[config.mk]
export PLATFORM = asap7
export DESIGN_NAME = regfile_wb_ctrl
export DESIGN_NICKNAME = d
export VERILOG_FILES = /design/src/rtl/regfile_wb_ctrl_pkg.sv /design/src/rtl/regfile_wb_ctrl_fifo.sv /design/src/rtl/regfile_wb_ctrl.sv
export SDC_FILE = /design/constraint.sdc
export NUM_CORES = 1
export LEC_CHECK = 0
export BUFFER_PORTS_ARGS = -buffer_cell BUFx2_ASAP7_75t_R
export CORE_UTILIZATION = 55
export CORNER = TC
export DETAILED_ROUTE_END_ITERATION = 16
export GPL_ROUTABILITY_DRIVEN = 1
export PLACE_DENSITY = 0.79
export SETUP_SLACK_MARGIN = 2.0
export SYNTH_ARGS = -nofsm -noshare
export SYNTH_HDL_FRONTEND = slang
export SYNTH_HIERARCHICAL = 1
export SYNTH_MINIMUM_KEEP_SIZE = 0
export SYNTH_SLANG_ARGS = --single-unit
[constraint.sdc]
# times in ps, capacitances in fF
create_clock -name clk -period 680 [get_ports clk]
set_input_delay 34 -clock clk [delete_from_list [all_inputs] [get_ports clk]]
set_output_delay 34 -clock clk [all_outputs]
set_load 2 [all_outputs]
[src/rtl/regfile_wb_ctrl_pkg.sv]
// regfile_wb_ctrl_pkg: shared widths, sizes and the load-return FIFO entry type
package regfile_wb_ctrl_pkg;
    localparam int BITS = 16;
    localparam int RBITS = 4;
    localparam int NREG = 16;
    localparam int LDQ_DEPTH = 2;
    localparam logic [RBITS-1:0] REG_ZERO = '0;
    localparam int CW = $clog2(LDQ_DEPTH) + 1;
    localparam int BCW = $clog2(NREG) + 1;
    typedef struct packed {
        logic [RBITS-1:0] rd;
        logic [BITS-1:0] data;
    } wb_item_t;
endpackage

[src/rtl/regfile_wb_ctrl_fifo.sv]
// wb_fifo: synchronous FIFO holding returned loads until the write port is free
module wb_fifo #(
    parameter int W = 20,
    parameter int DEPTH = 2,
    parameter int CW = $clog2(DEPTH) + 1
) (
    input  logic          clk,
    input  logic          rst_n,
    input  logic          push,
    input  logic          pop,
    input  logic [W-1:0]  din,
    output logic [W-1:0]  dout,
    output logic          full,
    output logic          empty,
    output logic [CW-1:0] count
);
    localparam int AW = $clog2(DEPTH);
    logic [W-1:0] mem_q [DEPTH];
    logic [W-1:0] mem_d [DEPTH];
    logic [AW-1:0] wp_q, wp_d, rp_q, rp_d;
    logic [CW-1:0] count_q, count_d;

    always_comb begin
        mem_d = mem_q;
        if (push) mem_d[wp_q] = din;
        wp_d = wp_q + AW'(push);
        rp_d = rp_q + AW'(pop);
        count_d = count_q + CW'(push) - CW'(pop);
    end

    always_ff @(posedge clk or negedge rst_n) begin
        if (!rst_n) begin
            for (int i = 0; i < DEPTH; i++) mem_q[i] <= '0;
            wp_q <= '0;
            rp_q <= '0;
            count_q <= '0;
        end else begin
            mem_q <= mem_d;
            wp_q <= wp_d;
            rp_q <= rp_d;
            count_q <= count_d;
        end
    end

    assign dout = mem_q[rp_q];
    assign full = count_q == CW'(DEPTH);
    assign empty = count_q == '0;
    assign count = count_q;
endmodule

[src/rtl/regfile_wb_ctrl.sv]
// regfile_wb_ctrl: write-port arbiter between execute and load return, plus load scoreboard
module regfile_wb_ctrl
    import regfile_wb_ctrl_pkg::*;
(
    input  logic             clk,
    input  logic             rst_n,
    input  logic             run,
    input  logic             ex_valid,
    input  logic [RBITS-1:0] ex_rd,
    input  logic [BITS-1:0]  ex_data,
    output logic             ex_ready,
    input  logic             ld_issue,
    input  logic [RBITS-1:0] ld_issue_rd,
    output logic             ld_issue_ok,
    input  logic             ld_valid,
    input  logic [RBITS-1:0] ld_rd,
    input  logic [BITS-1:0]  ld_data,
    output logic             ld_ready,
    input  logic [RBITS-1:0] rs1,
    input  logic [RBITS-1:0] rs2,
    output logic             stall,
    output logic             rf_we,
    output logic [RBITS-1:0] rf_rd,
    output logic [BITS-1:0]  rf_din
);
    wb_item_t head;
    logic fifo_full, fifo_empty, push, pop;
    logic [CW-1:0] fifo_count;
    logic [NREG-1:0] busy_q, busy_d;
    logic [BCW-1:0] busy_cnt;
    logic [BCW:0] outstanding;
    logic rf_we_q, rf_we_d;
    logic [RBITS-1:0] rf_rd_q, rf_rd_d, cm_rd;
    logic [BITS-1:0] rf_din_q, rf_din_d, cm_data;

    wb_fifo #(.W($bits(wb_item_t)), .DEPTH(LDQ_DEPTH), .CW(CW)) u_fifo (
        .clk(clk), .rst_n(rst_n), .push(push), .pop(pop),
        .din({ld_rd, ld_data}), .dout(head),
        .full(fifo_full), .empty(fifo_empty), .count(fifo_count)
    );

    always_comb begin
        busy_cnt = '0;
        for (int i = 0; i < NREG; i++) busy_cnt = busy_cnt + BCW'(busy_q[i]);
    end

    // Every outstanding load has a reserved FIFO slot, so returns never back up
    assign outstanding = (BCW+1)'(busy_cnt) + (BCW+1)'(fifo_count);
    assign ld_issue_ok = run & ~busy_q[ld_issue_rd] & (outstanding < (BCW+1)'(LDQ_DEPTH));
    assign ld_ready = ~fifo_full;
    assign push = ld_valid & ~fifo_full;
    assign pop = run & ~fifo_empty;
    assign ex_ready = run & fifo_empty & ex_valid & ~busy_q[ex_rd];
    assign stall = (rs1 != REG_ZERO & busy_q[rs1]) | (rs2 != REG_ZERO & busy_q[rs2]);

    always_comb begin
        cm_rd = pop ? head.rd : ex_rd;
        cm_data = pop ? head.data : ex_data;
        rf_we_d = (pop | ex_ready) & (cm_rd != REG_ZERO);
        rf_rd_d = rf_we_d ? cm_rd : rf_rd_q;
        rf_din_d = rf_we_d ? cm_data : rf_din_q;
        busy_d = busy_q;
        if (pop) busy_d[head.rd] = 1'b0;
        if (ld_issue & ld_issue_ok & ld_issue_rd != REG_ZERO) busy_d[ld_issue_rd] = 1'b1;
        busy_d[REG_ZERO] = 1'b0;
    end

    always_ff @(posedge clk or negedge rst_n) begin
        if (!rst_n) begin
            busy_q <= '0;
            rf_we_q <= 1'b0;
            rf_rd_q <= '0;
            rf_din_q <= '0;
        end else begin
            busy_q <= busy_d;
            rf_we_q <= rf_we_d;
            rf_rd_q <= rf_rd_d;
            rf_din_q <= rf_din_d;
        end
    end

    assign rf_we = rf_we_q;
    assign rf_rd = rf_rd_q;
    assign rf_din = rf_din_q;
endmodule

Word-level counts from Yosys, hierarchy flattened:

Index checks and enable logic that the tools add are counted.

* register bits after elaboration: 80
* logic and storage cells: 93

* add/sub/neg operators: 19
* $lt $le $gt $ge: 11
* equality and inequality tests: 1
* multiplexer cells: 22
* bitwise operators: 23
* reduce and logical (&&, ||, !) cells: 8

Operators by type and width (count)
* $mux W20: 4
* $add A5 B1 Y5: 10
* $mux W16: 3
* $bwmux W40: 1
* $lt A4 B5 Y1 const B: 5
* $demux W20 S1: 1
* $and A16 B16 Y16: 1
* $bmux W1 S4: 4
* $not A16 Y16: 1
* $or A16 B16 Y16: 1
* $reduce_bool A4 Y1: 4
* $and A1 B1 Y1: 12
* $demux W1 S4: 2
* $ge A4 B1 Y1 const B: 2
* $add A5 B2 Y6: 1
* $lt A6 B2 Y1 const B: 1
* $mux W1: 6
* $add A4 B1 Y5: 1
* $add A3 B1 Y4: 1
* $ge A2 B2 Y1 const B: 2
* $mux W4: 1
* $not A1 Y1: 4
* $not A1 Y2: 2
* $add A2 B1 Y3: 1
* 9 further kinds: 13

Logic depth before layout (Yosys ltp):

Gate-level depths: netlist (run 1).

* word-level depth: 20
* depth in mapped cells: 9
* mapped depth without buffers: 9

Modules after synthesis:

Netlist (run 1), hierarchy kept.

Modules (own cells, without submodules)
* regfile_wb_ctrl: instances 1, cells an instance 291, area an instance 38.229 um^2, sequential area each 13.647 um^2
* wb_fifo: instances 1, cells an instance 218, area an instance 32.266 um^2, sequential area each 16.680 um^2

Least setup slack after synthesis (run 1):

Ideal clock, no wire load.

* kind: register -> register
* start point: register busy_q[7]
* end point: register busy_q[11]
* setup time: 19.2 ps
* data arrival time: 390.3 ps
* path slack: 270.5 ps
* cell stages (with the launch flop): 8
* clock period less this slack: 409.5 ps
* cell sequence: DFFASRHQNx1 -> FAx1 -> FAx1 -> OA22x2 -> AND5x1 -> OA211x2 -> AND5x1 -> AO21x1

* longest elaborated chain between the ends: 15
* elaborated cells between the ends (all ways): 19
* classes of those cells: 10 x add/sub; 1 x order compare; 3 x mux; 5 x bitwise

Ends and longest elaborated chain
* start: declaration: RTL line regfile_wb_ctrl.sv:29 `logic [NREG-1:0] busy_q, busy_d;`
* start signal: assignment: RTL line regfile_wb_ctrl.sv:75 `busy_q <= busy_d;`
* $add A5 B1 Y5 (9 in a row): RTL line regfile_wb_ctrl.sv:44 `for (int i = 0; i < NREG; i++) busy_cnt = busy_cnt + BCW'(busy_q[i]);`
* $add A5 B2 Y6: RTL line regfile_wb_ctrl.sv:48 `assign outstanding = (BCW+1)'(busy_cnt) + (BCW+1)'(fifo_count);`
* $lt A6 B2 Y1: RTL line regfile_wb_ctrl.sv:49 `assign ld_issue_ok = run & ~busy_q[ld_issue_rd] & (outstanding < (BCW+1)'(LDQ_DEPTH));`
* $and A1 B1 Y1 (*): RTL line regfile_wb_ctrl.sv:49
* $and A1 B1 Y1 (*) (2 in a row): RTL line regfile_wb_ctrl.sv:64 `if (ld_issue & ld_issue_ok & ld_issue_rd != REG_ZERO) busy_d[ld_issue_rd] = 1'b1;`
* $mux W16 (*): RTL line regfile_wb_ctrl.sv:64
* via busy_d[11]: RTL line regfile_wb_ctrl.sv:29

Mark *: on every way through the listed nets, which the timed path passes. The rest lies on a longest branch. The select of a mux whose other input is x is not followed.
A chain may end at the register's enable or synchronous reset.

Final worst setup path (run 1):

* start point: register busy_q[7]
* end point: output port ld_issue_ok

* longest elaborated chain between the ends: 12
* elaborated cells between the ends (all ways): 16
* classes of those cells: 10 x add/sub; 1 x order compare; 2 x mux; 3 x bitwise

Ends and longest elaborated chain
* $add A5 B1 Y5 (9 in a row): RTL line regfile_wb_ctrl.sv:44
* $add A5 B2 Y6: RTL line regfile_wb_ctrl.sv:48
* $lt A6 B2 Y1: RTL line regfile_wb_ctrl.sv:49
* $and A1 B1 Y1 (*): RTL line regfile_wb_ctrl.sv:49
* end: declaration: RTL line regfile_wb_ctrl.sv:14 `output logic ld_issue_ok,`

Mark *: on every way between the ends. The rest lies on a longest branch, timed or not. The select of a mux whose other input is x is not followed.

==> results.txt, run 1 <==
run status -> complete, no violations
maximum VDD drop -> 6.51 mV
register area share after synthesis -> 43.0%
Post-CTS Setup Bufs -> 0
grt ovf -> 0
dpl hpwl -> 1090 um
IO buf count -> 82
Clock Sinks -> 80
Final ANT Viol Nets -> 0
yosys warns -> 33
M2 GRT Util -> 25.9%
synth unique cells -> 40
Cell Pwr Density -> 10000 nW/um^2
Rows -> 41
Mapped Cells -> 509
vias in the first global route -> 5004
Final Hold Fails -> 0
Avg WL per Cell -> 1.93 um
GR M3 Demand/Resource -> 19.3%
Synth Cell Area -> 70.5 um^2
via count -> 5438
Register Area -> 30.3 um^2
nets -> 755
Worst EP required -> 646 ps
FF+latch count, synth -> 80
Worst-Skew Late Latency -> 65 ps
global-route total usage across every layer -> 10.5%
commonest cells in the netlist -> 81 x INVx1, 80 x DFFASRHQNx1, 44 x AO21x1, 44 x NAND2x1, 28 x NOR2x1
Mapped Avg Cell Area -> 0.138 um^2
final slew viol count -> 0
Final setup viols -> 0
total power -> 0.000844 W
unrepaired setup endpoints after global routing -> no
first-pass GRT wire length -> 2410 um
CTS HTree Levels -> 3
worst relative slew slack -> 12.0%
leakage power -> 52.3 nW
FFs w/ async S/R, synth -> 100%
die outline width -> 13.3 um
Root Buffer -> BUFx4
worst path arrival time -> 467 ps
TritonCTS Buffers -> 9
die height -> 13.3 um
clk slew on worst S/H paths -> 27 ps
die area -> 177 um^2
CP Max Fanout -> 6
area of the multi-input gates -> 33.7 um^2
gpl congestion -> 0.646
Fin Clk Skew -> 4.74 ps
fin crit share -> 73.7%
Yosys top cell area share -> 43.0%
M4 Resource Use GR -> 2.75%
drt first-iter violations -> 130
Vias/cell -> 6.97
number of max-cap violations -> 0
critical path class -> reg2out
antenna diode instance count -> 0
post-route setup slack -> 179 ps
count leader, synth -> INVx1
area delta synth->final -> 19.7%
pre-CTS setup slack -> 242 ps
largest net degree at the start of global routing -> 81
drt pass-1 iters -> 4
Hold Crit Class -> in2reg
Slew @ Worst Pin -> 281 ps
Area contributors post-synth -> DFFASRHQNx1 43%, AO21x1 5.5%, NAND2x1 5.5%, INVx1 5.0%, OA211x2 4.1%
gr busiest metal -> M2
dominant synthesized flop cell -> DFFASRHQNx1
Starting Density -> 56.4%
element type at the critical path end -> primary output
CTS max path bufs -> 2
Tmin final -> 501 ps
Fmax -> 2000 MHz
DRC -> 0
Worst setup SP type -> flip-flop
share of cells above drive strength 1 -> 38.3%
CORE AREA -> 125 um^2
Synth area leader -> DFFASRHQNx1
FILL cells -> 659
CTS tree -> built
Post-CTS Resized -> 0
Total Neg Setup Slack -> 0 ps
io pins -> 83
drt total wl -> 1500 um
## flip-flops by register name (all words and copies together), names as in the netlist
signal	flops
busy_q	15
rf_din	16
rf_rd	4
rf_we	1
u_fifo/count	2
u_fifo/mem_q	40
u_fifo/rp_q	1
u_fifo/wp_q	1
## metal layers
| layer | vias to the layer above | routed length [um] |
|---|---|---|
| M7 | - | 0 |
| M6 | 0 | 0 |
| M5 | 0 | 72 |
| M4 | 68 | 192 |
| M3 | 425 | 688 |
| M2 | 2927 | 549 |
| M1 | 2018 | - |
## critical path, stage by stage, from the launching register on
cell,delay (ps)
DFFASRHQNx1,92
FAx1,90
FAx1,71
AND2x2,33
MAJx2,28
OA211x2,42
AND2x2,24
BUFx2,21
## logic make-up after synthesis
family,Yosys count,share of synthesized area [%]
AOI/OAI and AO/OA,161,26.4
DFF,80,43.0
other,2,0.124
xor gates and xnor gates,6,1.37
adders and majority gates,5,1.34
and+or+nand+nor,145,18.6
buffers and inverters,110,9.08
## where the power goes
part	total [W]	internal [W]	switching (W)
registers	0.000303	0.000236	0.0000671
clock network	0.0000898	0.0000377	0.0000522
logic	0.000451	0.000230	0.000221
total	0.000844	0.000504	0.000340
## worst paths after layout
check,start,to,slack (ps),depth (start not counted)
min in group asynchronous,rst_n,rf_din[13]$_DFFE_PN0P_,9,2
worst min register to register,u_fifo/mem_q[6]$_DFFE_PN0P_,u_fifo/mem_q[6]$_DFFE_PN0P_,69,2
worst max register to register,busy_q[7]$_DFF_PN0_,busy_q[14]$_DFF_PN0_,228,7
max in group asynchronous,rst_n,busy_q[9]$_DFF_PN0_,589,2
worst min-delay path,ex_rd[1],rf_rd[1]$_DFFE_PN0P_,6,2
worst max-delay path,busy_q[7]$_DFF_PN0_,ld_issue_ok,179,7
## per-stage QoR
step / area [um^2] / instances / util [%] / hold WS [ps]
after CTS: 84.4 / 780 / 67.6 / 4.75
after floorplan: 73.9 / 587 / - / 12.8
after global routing: 84.4 / 780 / 67.6 / 2.62
final: 84.4 / 780 / 67.6 / 6.27
after detailed placement: 79.8 / 727 / 63.8 / 63.0
after global placement: 79.8 / 727 / 63.8 / 62.6
## cell usage in the layout (no fill, tap or decap), drive strengths merged, types with 3 or more instances in the layout
cell type,instances
AND2,25
XNOR2,5
NOR2,29
AO221,5
AO21,65
DFFASRHQN,80
OR4,3
NAND2,45
TIEHI,80
AND3,26
AND5,7
OR3,9
AO222,16
FA,4
OAI21,3
OA21,23
INV,88
BUF,132
OA211,25
AO211,3
AOI21,15
## layout make-up
type	instances	share of cell area [%]
Tie cell	80	4.15
Clock buffer	11	1.50
Clock inverter	5	0.795
Multi-Input combinational cell	317	39.9
Sequential cell	80	35.9
Inverter	84	4.40
Timing Repair Buffer	121	10.5
Tap cell	82	2.83
## timing repair
item	CTS	global route
hold buffers	37	0
endpoints found under the setup margin	0	0
hold endpoints to repair	51	0
No activity file was read; power rests on OpenSTA's default activity.
==> run 2, diff against run 1 <==
ABC_AREA = 1   (was default)
CORE_UTILIZATION = 53   (was 55)
clock period = 420 ps   (was 680 ps; I/O delays follow)
==> run 2 against run 1 <==
  * The flow now finishes with violations (setup timing)
  * Sequential cell count did not move
  * Global-route usage fell by 0.79 points
  * Critical path depth rose by 3
  * Cell area rose by 12%
  * Synthesized cell count rose by 16%
  * Power rose by 79%
  * Area after synthesis rose by 11%
  * Utilization fell by 1.9 points
  * Clock power rose by 50%
  * Routed wire length rose by 1.4%
  * Register-to-register slack got worse by 220 ps
==> results.txt, run 2 <==
non-filler cells, final -> 900 (was 780)
clk slew on worst S/H paths -> 26 ps (was 27 ps)
antenna diode instance count -> 0 (unchanged)
CTS max path bufs -> 2 (unchanged)
Worst-Skew Late Latency -> 67 ps (was 65 ps)
die height -> 14.1 um (was 13.3 um)
drt first-iter violations -> 100 (was 130)
total power -> 0.00151 W (was 0.000844 W)
Tmin final -> 433 ps
first-pass GRT wire length -> 2470 um (was 2410 um)
area delta synth->final -> 21.0% (was 19.7%)
Clock Sinks -> 80 (unchanged)
Fmax -> 2310 MHz
grt ovf -> 0 (unchanged)
Vias/cell -> 6.37 (was 6.97)
leakage power -> 60.1 nW (was 52.3 nW)
Final Instance Area -> 94.3 um^2 (was 84.4 um^2)
IO buf count -> 82 (unchanged)
area of the multi-input gates -> 40.4 um^2 (was 33.7 um^2)
vias in the first global route -> 5282 (was 5004)
largest net degree at the start of global routing -> 81 (unchanged)
global-route total usage across every layer -> 9.71% (was 10.5%)
yosys warns -> 33 (unchanged)
gpl congestion -> 0.589 (was 0.646)
Biggest register -> u_fifo/mem_q (unchanged)
die area -> 200 um^2 (was 177 um^2)
Fin Clk Skew -> 4.57 ps (was 4.74 ps)
placed inst area -> 87.9 um^2 (was 79.8 um^2)
io pins -> 83 (unchanged)
unrepaired setup endpoints after global routing -> yes (was no)
Synth Cell Area -> 78.0 um^2 (was 70.5 um^2)
element type at the critical path end -> primary output (unchanged)
run status -> finished, violations left (was complete, no violations)
CTS HTree Levels -> 3 (unchanged)
count leader, synth -> AO21x1 (was INVx1)
FF+latch count, synth -> 80 (unchanged)
Total Neg Setup Slack -> -13.0 ps (was 0 ps)
share of cells above drive strength 1 -> 29.3% (was 38.3%)
Area contributors post-synth -> DFFASRHQNx1 39%, AO21x1 11%, NOR2x1 8.8%, OAI21x1 7.0%, NAND3x1 4.5% (was DFFASRHQNx1 43%, AO21x1 5.5%, NAND2x1 5.5%, INVx1 5.0%, OA211x2 4.1%)
Register Area -> 30.3 um^2 (unchanged)
Worst setup SP type -> flip-flop (unchanged)
Yosys top cell area share -> 38.9% (was 43.0%)
Final ANT Viol Nets -> 0 (unchanged)
worst relative slew slack -> 38.6% (was 12.0%)
Rows -> 44 (was 41)
drt total wl -> 1520 um (was 1500 um)
drt pass-1 iters -> 4 (unchanged)
Final Hold Fails -> 0 (unchanged)
synth unique cells -> 37 (was 40)
die outline width -> 14.1 um (was 13.3 um)
FFs w/ async S/R, synth -> 100% (unchanged)
TritonCTS Buffers -> 9 (unchanged)
most frequent cells in the layout -> 138 x BUFx2, 101 x AO21x1, 80 x DFFASRHQNx1, 80 x TIEHIx1 (was 119 x BUFx2, 81 x INVx1, 80 x DFFASRHQNx1, 80 x TIEHIx1)
commonest non-fill, non-tap cell in the layout -> BUFx2 (unchanged)
post-route setup slack -> -13.0 ps (was 179 ps)
worst path arrival time -> 412 ps (was 467 ps)
hold_ws -> 2.04 ps (was 6.27 ps)
Final setup viols -> 1 (was 0)
Worst EP required -> 399 ps (was 646 ps)
nets -> 869 (was 755)
Root Buffer -> BUFx4 (unchanged)
number of max-cap violations -> 0 (unchanged)
Synth area leader -> DFFASRHQNx1 (unchanged)
fin crit share -> 103%
Starting Density -> 54.3% (was 56.4%)
CP Max Fanout -> 2 (was 6)
dominant synthesized flop cell -> DFFASRHQNx1 (unchanged)
critical path class -> reg2out (unchanged)
register area share after synthesis -> 38.9% (was 43.0%)
Cell Pwr Density -> 16000 nW/um^2 (was 10000 nW/um^2)
Mapped Avg Cell Area -> 0.132 um^2 (was 0.138 um^2)
commonest cells in the netlist -> 101 x AO21x1, 80 x DFFASRHQNx1, 79 x INVx1 (was 81 x INVx1, 80 x DFFASRHQNx1, 44 x AO21x1, 44 x NAND2x1, 28 x NOR2x1)
dpl hpwl -> 1150 um (was 1090 um)
Largest register FFs -> 40 (unchanged)
Mapped Cells -> 590 (was 509)
Avg WL per Cell -> 1.69 um (was 1.93 um)
final slew viol count -> 0 (unchanged)
maximum VDD drop -> 3.69 mV (was 6.51 mV)
Hold Crit Class -> in2reg (unchanged)
DRC -> 0 (unchanged)
via count -> 5730 (was 5438)
dpl cells -> 822 (was 727)
FILL cells -> 771 (was 659)
failing checks -> setup timing
CORE AREA -> 144 um^2 (was 125 um^2)
Slew @ Worst Pin -> 197 ps (was 281 ps)
CTS tree -> built (unchanged)
## run 2: cell count changes after synthesis, moves of 21 or more
cell / previous run / this run
AO21x1: 44 / 101
AO21x2: 21 / 0
NAND3x1: 0 / 22
NOR2x1: 28 / 78
OA211x2: 25 / 0
OAI21x1: 3 / 47
## run 2: layout make-up
class | count | share of cell area, %
multi-input cells | 392 | 42.8
clock buffers | 9 | 0.974
inverters | 85 | 4.16
repair buffers | 159 | 12.8
tie cells | 80 | 3.71
flip-flops and latches | 80 | 32.2
well taps | 88 | 2.72
clock inverters | 7 | 0.711
## run 2: metrics by stage
step	worst slack, ps	utilization (%)
floorplan	22.9	-
global placement	24.0	61.2
detailed placement	19.5	61.2
CTS	-14.9	64.9
global route	-39.8	65.6
finish	-13.0	65.6
## run 2: timing repair
action / 4_1_cts / 5_1_grt
setup endpoints to repair: 1 / 18
setup buffers: 3 / 2
hold endpoints to repair: 125 / 12
gates cloned: 0 / 0
pin swaps: 6 / 3
gates resized for setup: 2 / 4
hold buffers: 47 / 10
## run 2: routing by layer
layer	wire length (um)	GRT usage (%)	up-vias
M7	0	0	-
M5	55	3.29	0
M2	559	22.6	3049
M3	740	18.8	372
M6	0	0	0
M1	-	-	2254
M4	169	2.93	55
## run 2: path summary, 6_finish.rpt
path / endpoint / slack, ps / startpoint / depth (start not counted)
setup reg to reg: busy_q[10]$_DFF_PN0_ / 8 / busy_q[5]$_DFF_PN0_ / 13
hold / removal: rf_din[0]$_DFFE_PN0P_ / 2 / ex_data[0] / 4
max in group asynchronous: rf_we$_DFF_PN0_ / 343 / rst_n / 5
setup / recovery: ld_issue_ok / -13 / busy_q[5]$_DFF_PN0_ / 10
min in group asynchronous: u_fifo/mem_q[32]$_DFFE_PN0P_ / 21 / rst_n / 5
hold reg to reg: rf_din[5]$_DFFE_PN0P_ / 56 / rf_din[5]$_DFFE_PN0P_ / 1
## run 2: kinds of logic after synthesis
family	after synthesis	synth area share [%]
and+or+nand+nor	186	24.1
other	2	0.112
adders and majority gates	4	1.05
AOI/OAI and AO/OA	196	25.2
xor gates and xnor gates	6	1.25
DFF	80	38.9
buffers and inverters	116	9.37
## run 2: power breakdown
group	switching (W)	total [W]	leakage, nW	internal, W
logic	0.000470	0.000879	44.2	0.000409
registers	0.000112	0.000494	14.0	0.000383
clock network	0.0000866	0.000135	1.89	0.0000481
total	0.000668	0.00151	60.1	0.000840
## run 2: critical path, cell delays in order (launching register included)
cell and delay [ps]:
DFFASRHQNx1 74, FAx1 70, FAx1 57, BUFx3 27
NOR2x1 13, NOR2x1 15, NAND2x1 15, NOR3x1 16
NAND3x1 21, NOR2x2 16, BUFx3 21
==> run 3, diff against run 2 <==
CORE_MARGIN = 1.5   (was default)
MAX_ROUTING_LAYER = M5   (was default)
SETUP_SLACK_MARGIN = default   (was 2.0)
==> run 3 against run 2 <==
  * The run still ends with setup timing unresolved
  * Via count is 0.35% higher
  * Clock power is 5% higher
  * Register-to-register slack better by 9 ps
  * Power is 0.48% higher
  * Sequential cell count stayed put
  * Non-clock buffer count stayed put
  * Largest cell class unchanged
  * Final cell count stayed put
  * First-iteration DRC count is 37% higher
==> results.txt, run 3 (synthesized netlist as in run 2, its figures left out) <==
run status -> finished, violations left (unchanged)
failing checks -> setup timing (unchanged)
gpl congestion -> 0.627 (was 0.589)
vias in the first global route -> 5338 (was 5282)
via count -> 5750 (was 5730)
Worst Path Buf+Inv -> 2 (unchanged)
drt pass-1 iters -> 4 (unchanged)
area delta synth->final -> 21.2% (was 21.0%)
first-pass GRT wire length -> 2550 um (was 2470 um)
drt first-iter violations -> 137 (was 100)
Clock Sinks -> 80 (unchanged)
dpl cells -> 822 (unchanged)
CORE AREA -> 144 um^2 (unchanged)
Fin Clk Skew -> 4.80 ps (was 4.57 ps)
post-route setup slack -> -5.44 ps (was -13.0 ps)
Final setup viols -> 1 (unchanged)
CTS tree -> built (unchanged)
Total Neg Setup Slack -> -5.44 ps (was -13.0 ps)
Final Instance Area -> 94.5 um^2 (was 94.3 um^2)
FILL cells -> 734 (was 771)
final slew viol count -> 0 (unchanged)
global-route total usage across every layer -> 11.0% (was 9.71%)
Largest register FFs -> 40 (unchanged)
nets -> 869 (unchanged)
dpl hpwl -> 1190 um (was 1150 um)
number of max-cap violations -> 0 (unchanged)
Worst setup SP type -> flip-flop (unchanged)
grt ovf -> 0 (unchanged)
commonest non-fill, non-tap cell in the layout -> BUFx2 (unchanged)
Vias/cell -> 6.39 (was 6.37)
DRC -> 0 (unchanged)
Fmax -> 2350 MHz (was 2310 MHz)
share of cells above drive strength 1 -> 29.3% (unchanged)
Register Area -> 30.3 um^2 (unchanged)
Rows -> 44 (unchanged)
CTS max path bufs -> 2 (unchanged)
CTS HTree Levels -> 3 (unchanged)
TritonCTS Buffers -> 9 (unchanged)
maximum VDD drop -> 4.12 mV (was 3.69 mV)
crit-path leading delay family -> adder cells (unchanged)
placed inst area -> 87.9 um^2 (unchanged)
Hold Crit Class -> in2reg (unchanged)
Root Buffer -> BUFx4 (unchanged)
fin crit share -> 101% (was 103%)
largest net degree at the start of global routing -> 45 (was 81)
Worst EP required -> 399 ps (about the same)
Slew @ Worst Pin -> 185 ps (was 197 ps)
worst path arrival time -> 404 ps (was 412 ps)
Cell Pwr Density -> 16000 nW/um^2 (about the same)
area of the multi-input gates -> 40.3 um^2 (was 40.4 um^2)
die outline width -> 15.1 um (was 14.1 um)
Final ANT Viol Nets -> 0 (unchanged)
Final Hold Fails -> 0 (unchanged)
Tmin final -> 425 ps (was 433 ps)
antenna diode instance count -> 0 (unchanged)
element type at the critical path end -> primary output (unchanged)
Avg WL per Cell -> 1.74 um (was 1.69 um)
io pins -> 83 (unchanged)
cells along the critical path -> FAx1 -> FAx1 -> BUFx3 -> NOR2x1 -> NOR2x1 -> NAND2x1 -> NOR3x1 -> NAND3x1 -> NOR2x2 -> BUFx6f (was FAx1 -> FAx1 -> BUFx3 -> NOR2x1 -> NOR2x1 -> NAND2x1 -> NOR3x1 -> NAND3x1 -> NOR2x2 -> BUFx3)
critical path's slowest cell -> DFFASRHQNx1 (unchanged)
worst relative slew slack -> 42.3% (was 38.6%)
leakage power -> 60.1 nW (about the same)
unrepaired setup endpoints after global routing -> yes (unchanged)
Starting Density -> 54.3% (unchanged)
Largest stage delay, worst path -> 75 ps (was 74 ps)
die area -> 229 um^2 (was 200 um^2)
most frequent cells in the layout -> 138 x BUFx2, 101 x AO21x1, 80 x DFFASRHQNx1, 80 x TIEHIx1, 78 x NOR2x1 (was 138 x BUFx2, 101 x AO21x1, 80 x DFFASRHQNx1, 80 x TIEHIx1)
Biggest register -> u_fifo/mem_q (unchanged)
IO buf count -> 82 (unchanged)
Worst-Skew Late Latency -> 66 ps (was 67 ps)
CP Max Fanout -> 2 (unchanged)
critical path class -> reg2out (unchanged)
total power -> 0.00152 W (was 0.00151 W)
die height -> 15.1 um (was 14.1 um)
clk slew on worst S/H paths -> 28 ps (was 26 ps)
non-filler cells, final -> 900 (unchanged)
drt total wl -> 1570 um (was 1520 um)
[run 3: power by group]
part           leakage [nW]  internal (W)  switching [W]  total, W
Clock                  2.06     0.0000499      0.0000921  0.000142
Sequential             14.0      0.000382       0.000114  0.000496
Combinational          44.0      0.000409       0.000468  0.000877
Total                  60.1      0.000841       0.000674   0.00152
[run 3: cell type report]
cell class	count	area share, %
Timing Repair Buffer	159	12.7
Clock inverter	7	1.03
Sequential cell	80	32.1
Tap cell	88	2.72
Multi-Input combinational cell	392	42.6
Tie cell	80	3.70
Inverter	85	4.17
Clock buffer	9	0.972
[run 3: worst paths after layout]
check	start	end	slack, ps	cells past startpoint
max in group asynchronous	rst_n	u_fifo/mem_q[18]$_DFFE_PN0P_	321	5
setup reg to reg	busy_q[7]$_DFF_PN0_	busy_q[2]$_DFF_PN0_	17	12
setup / recovery	busy_q[7]$_DFF_PN0_	ld_issue_ok	-5	10
min in group asynchronous	rst_n	u_fifo/rp_q$_DFF_PN0_	8	4
hold / removal	ex_data[10]	rf_din[10]$_DFFE_PN0P_	2	4
hold reg to reg	rf_rd[3]$_DFFE_PN0P_	rf_rd[3]$_DFFE_PN0P_	55	1
[run 3: timing repair]
item	in CTS	in global routing
setup endpoints to repair	1	2
gates resized for setup	4	0
setup buffers	4	1
hold buffers	47	10
endpoints found under the hold margin	79	10
pin swaps	6	3
[run 3: worst reg2reg max path: cells and delay by family, from the launching register on]
family / cells / stage delay [ps]
flops: 1 / 75
simple gates: 7 / 127
compound gates: 1 / 15
fa+ha+maj: 2 / 122
buf+inv: 2 / 57
[run 3: through the flow]
stage	setup slack (ps)	hold WS, ps	util (%)
global route	-23.5	-0.174	65.8
floorplan	22.9	-0.163	-
global placement	32.1	47.2	61.2
detailed placement	23.1	47.4	61.2
CTS	-11.1	0.125	65.2
finish	-5.44	2.24	65.8
[run 3: metal layers]
| metal | wire length (um) | up-vias | GRT usage [%] |
|---|---|---|---|
| M4 | 146 | 51 | 1.83 |
| M1 | - | 2254 | - |
| M3 | 750 | 366 | 16.3 |
| M5 | 59 | 0 | 2.54 |
| M2 | 608 | 3079 | 20.6 |
| M7 | 0 | - | - |
| M6 | 0 | 0 | - |
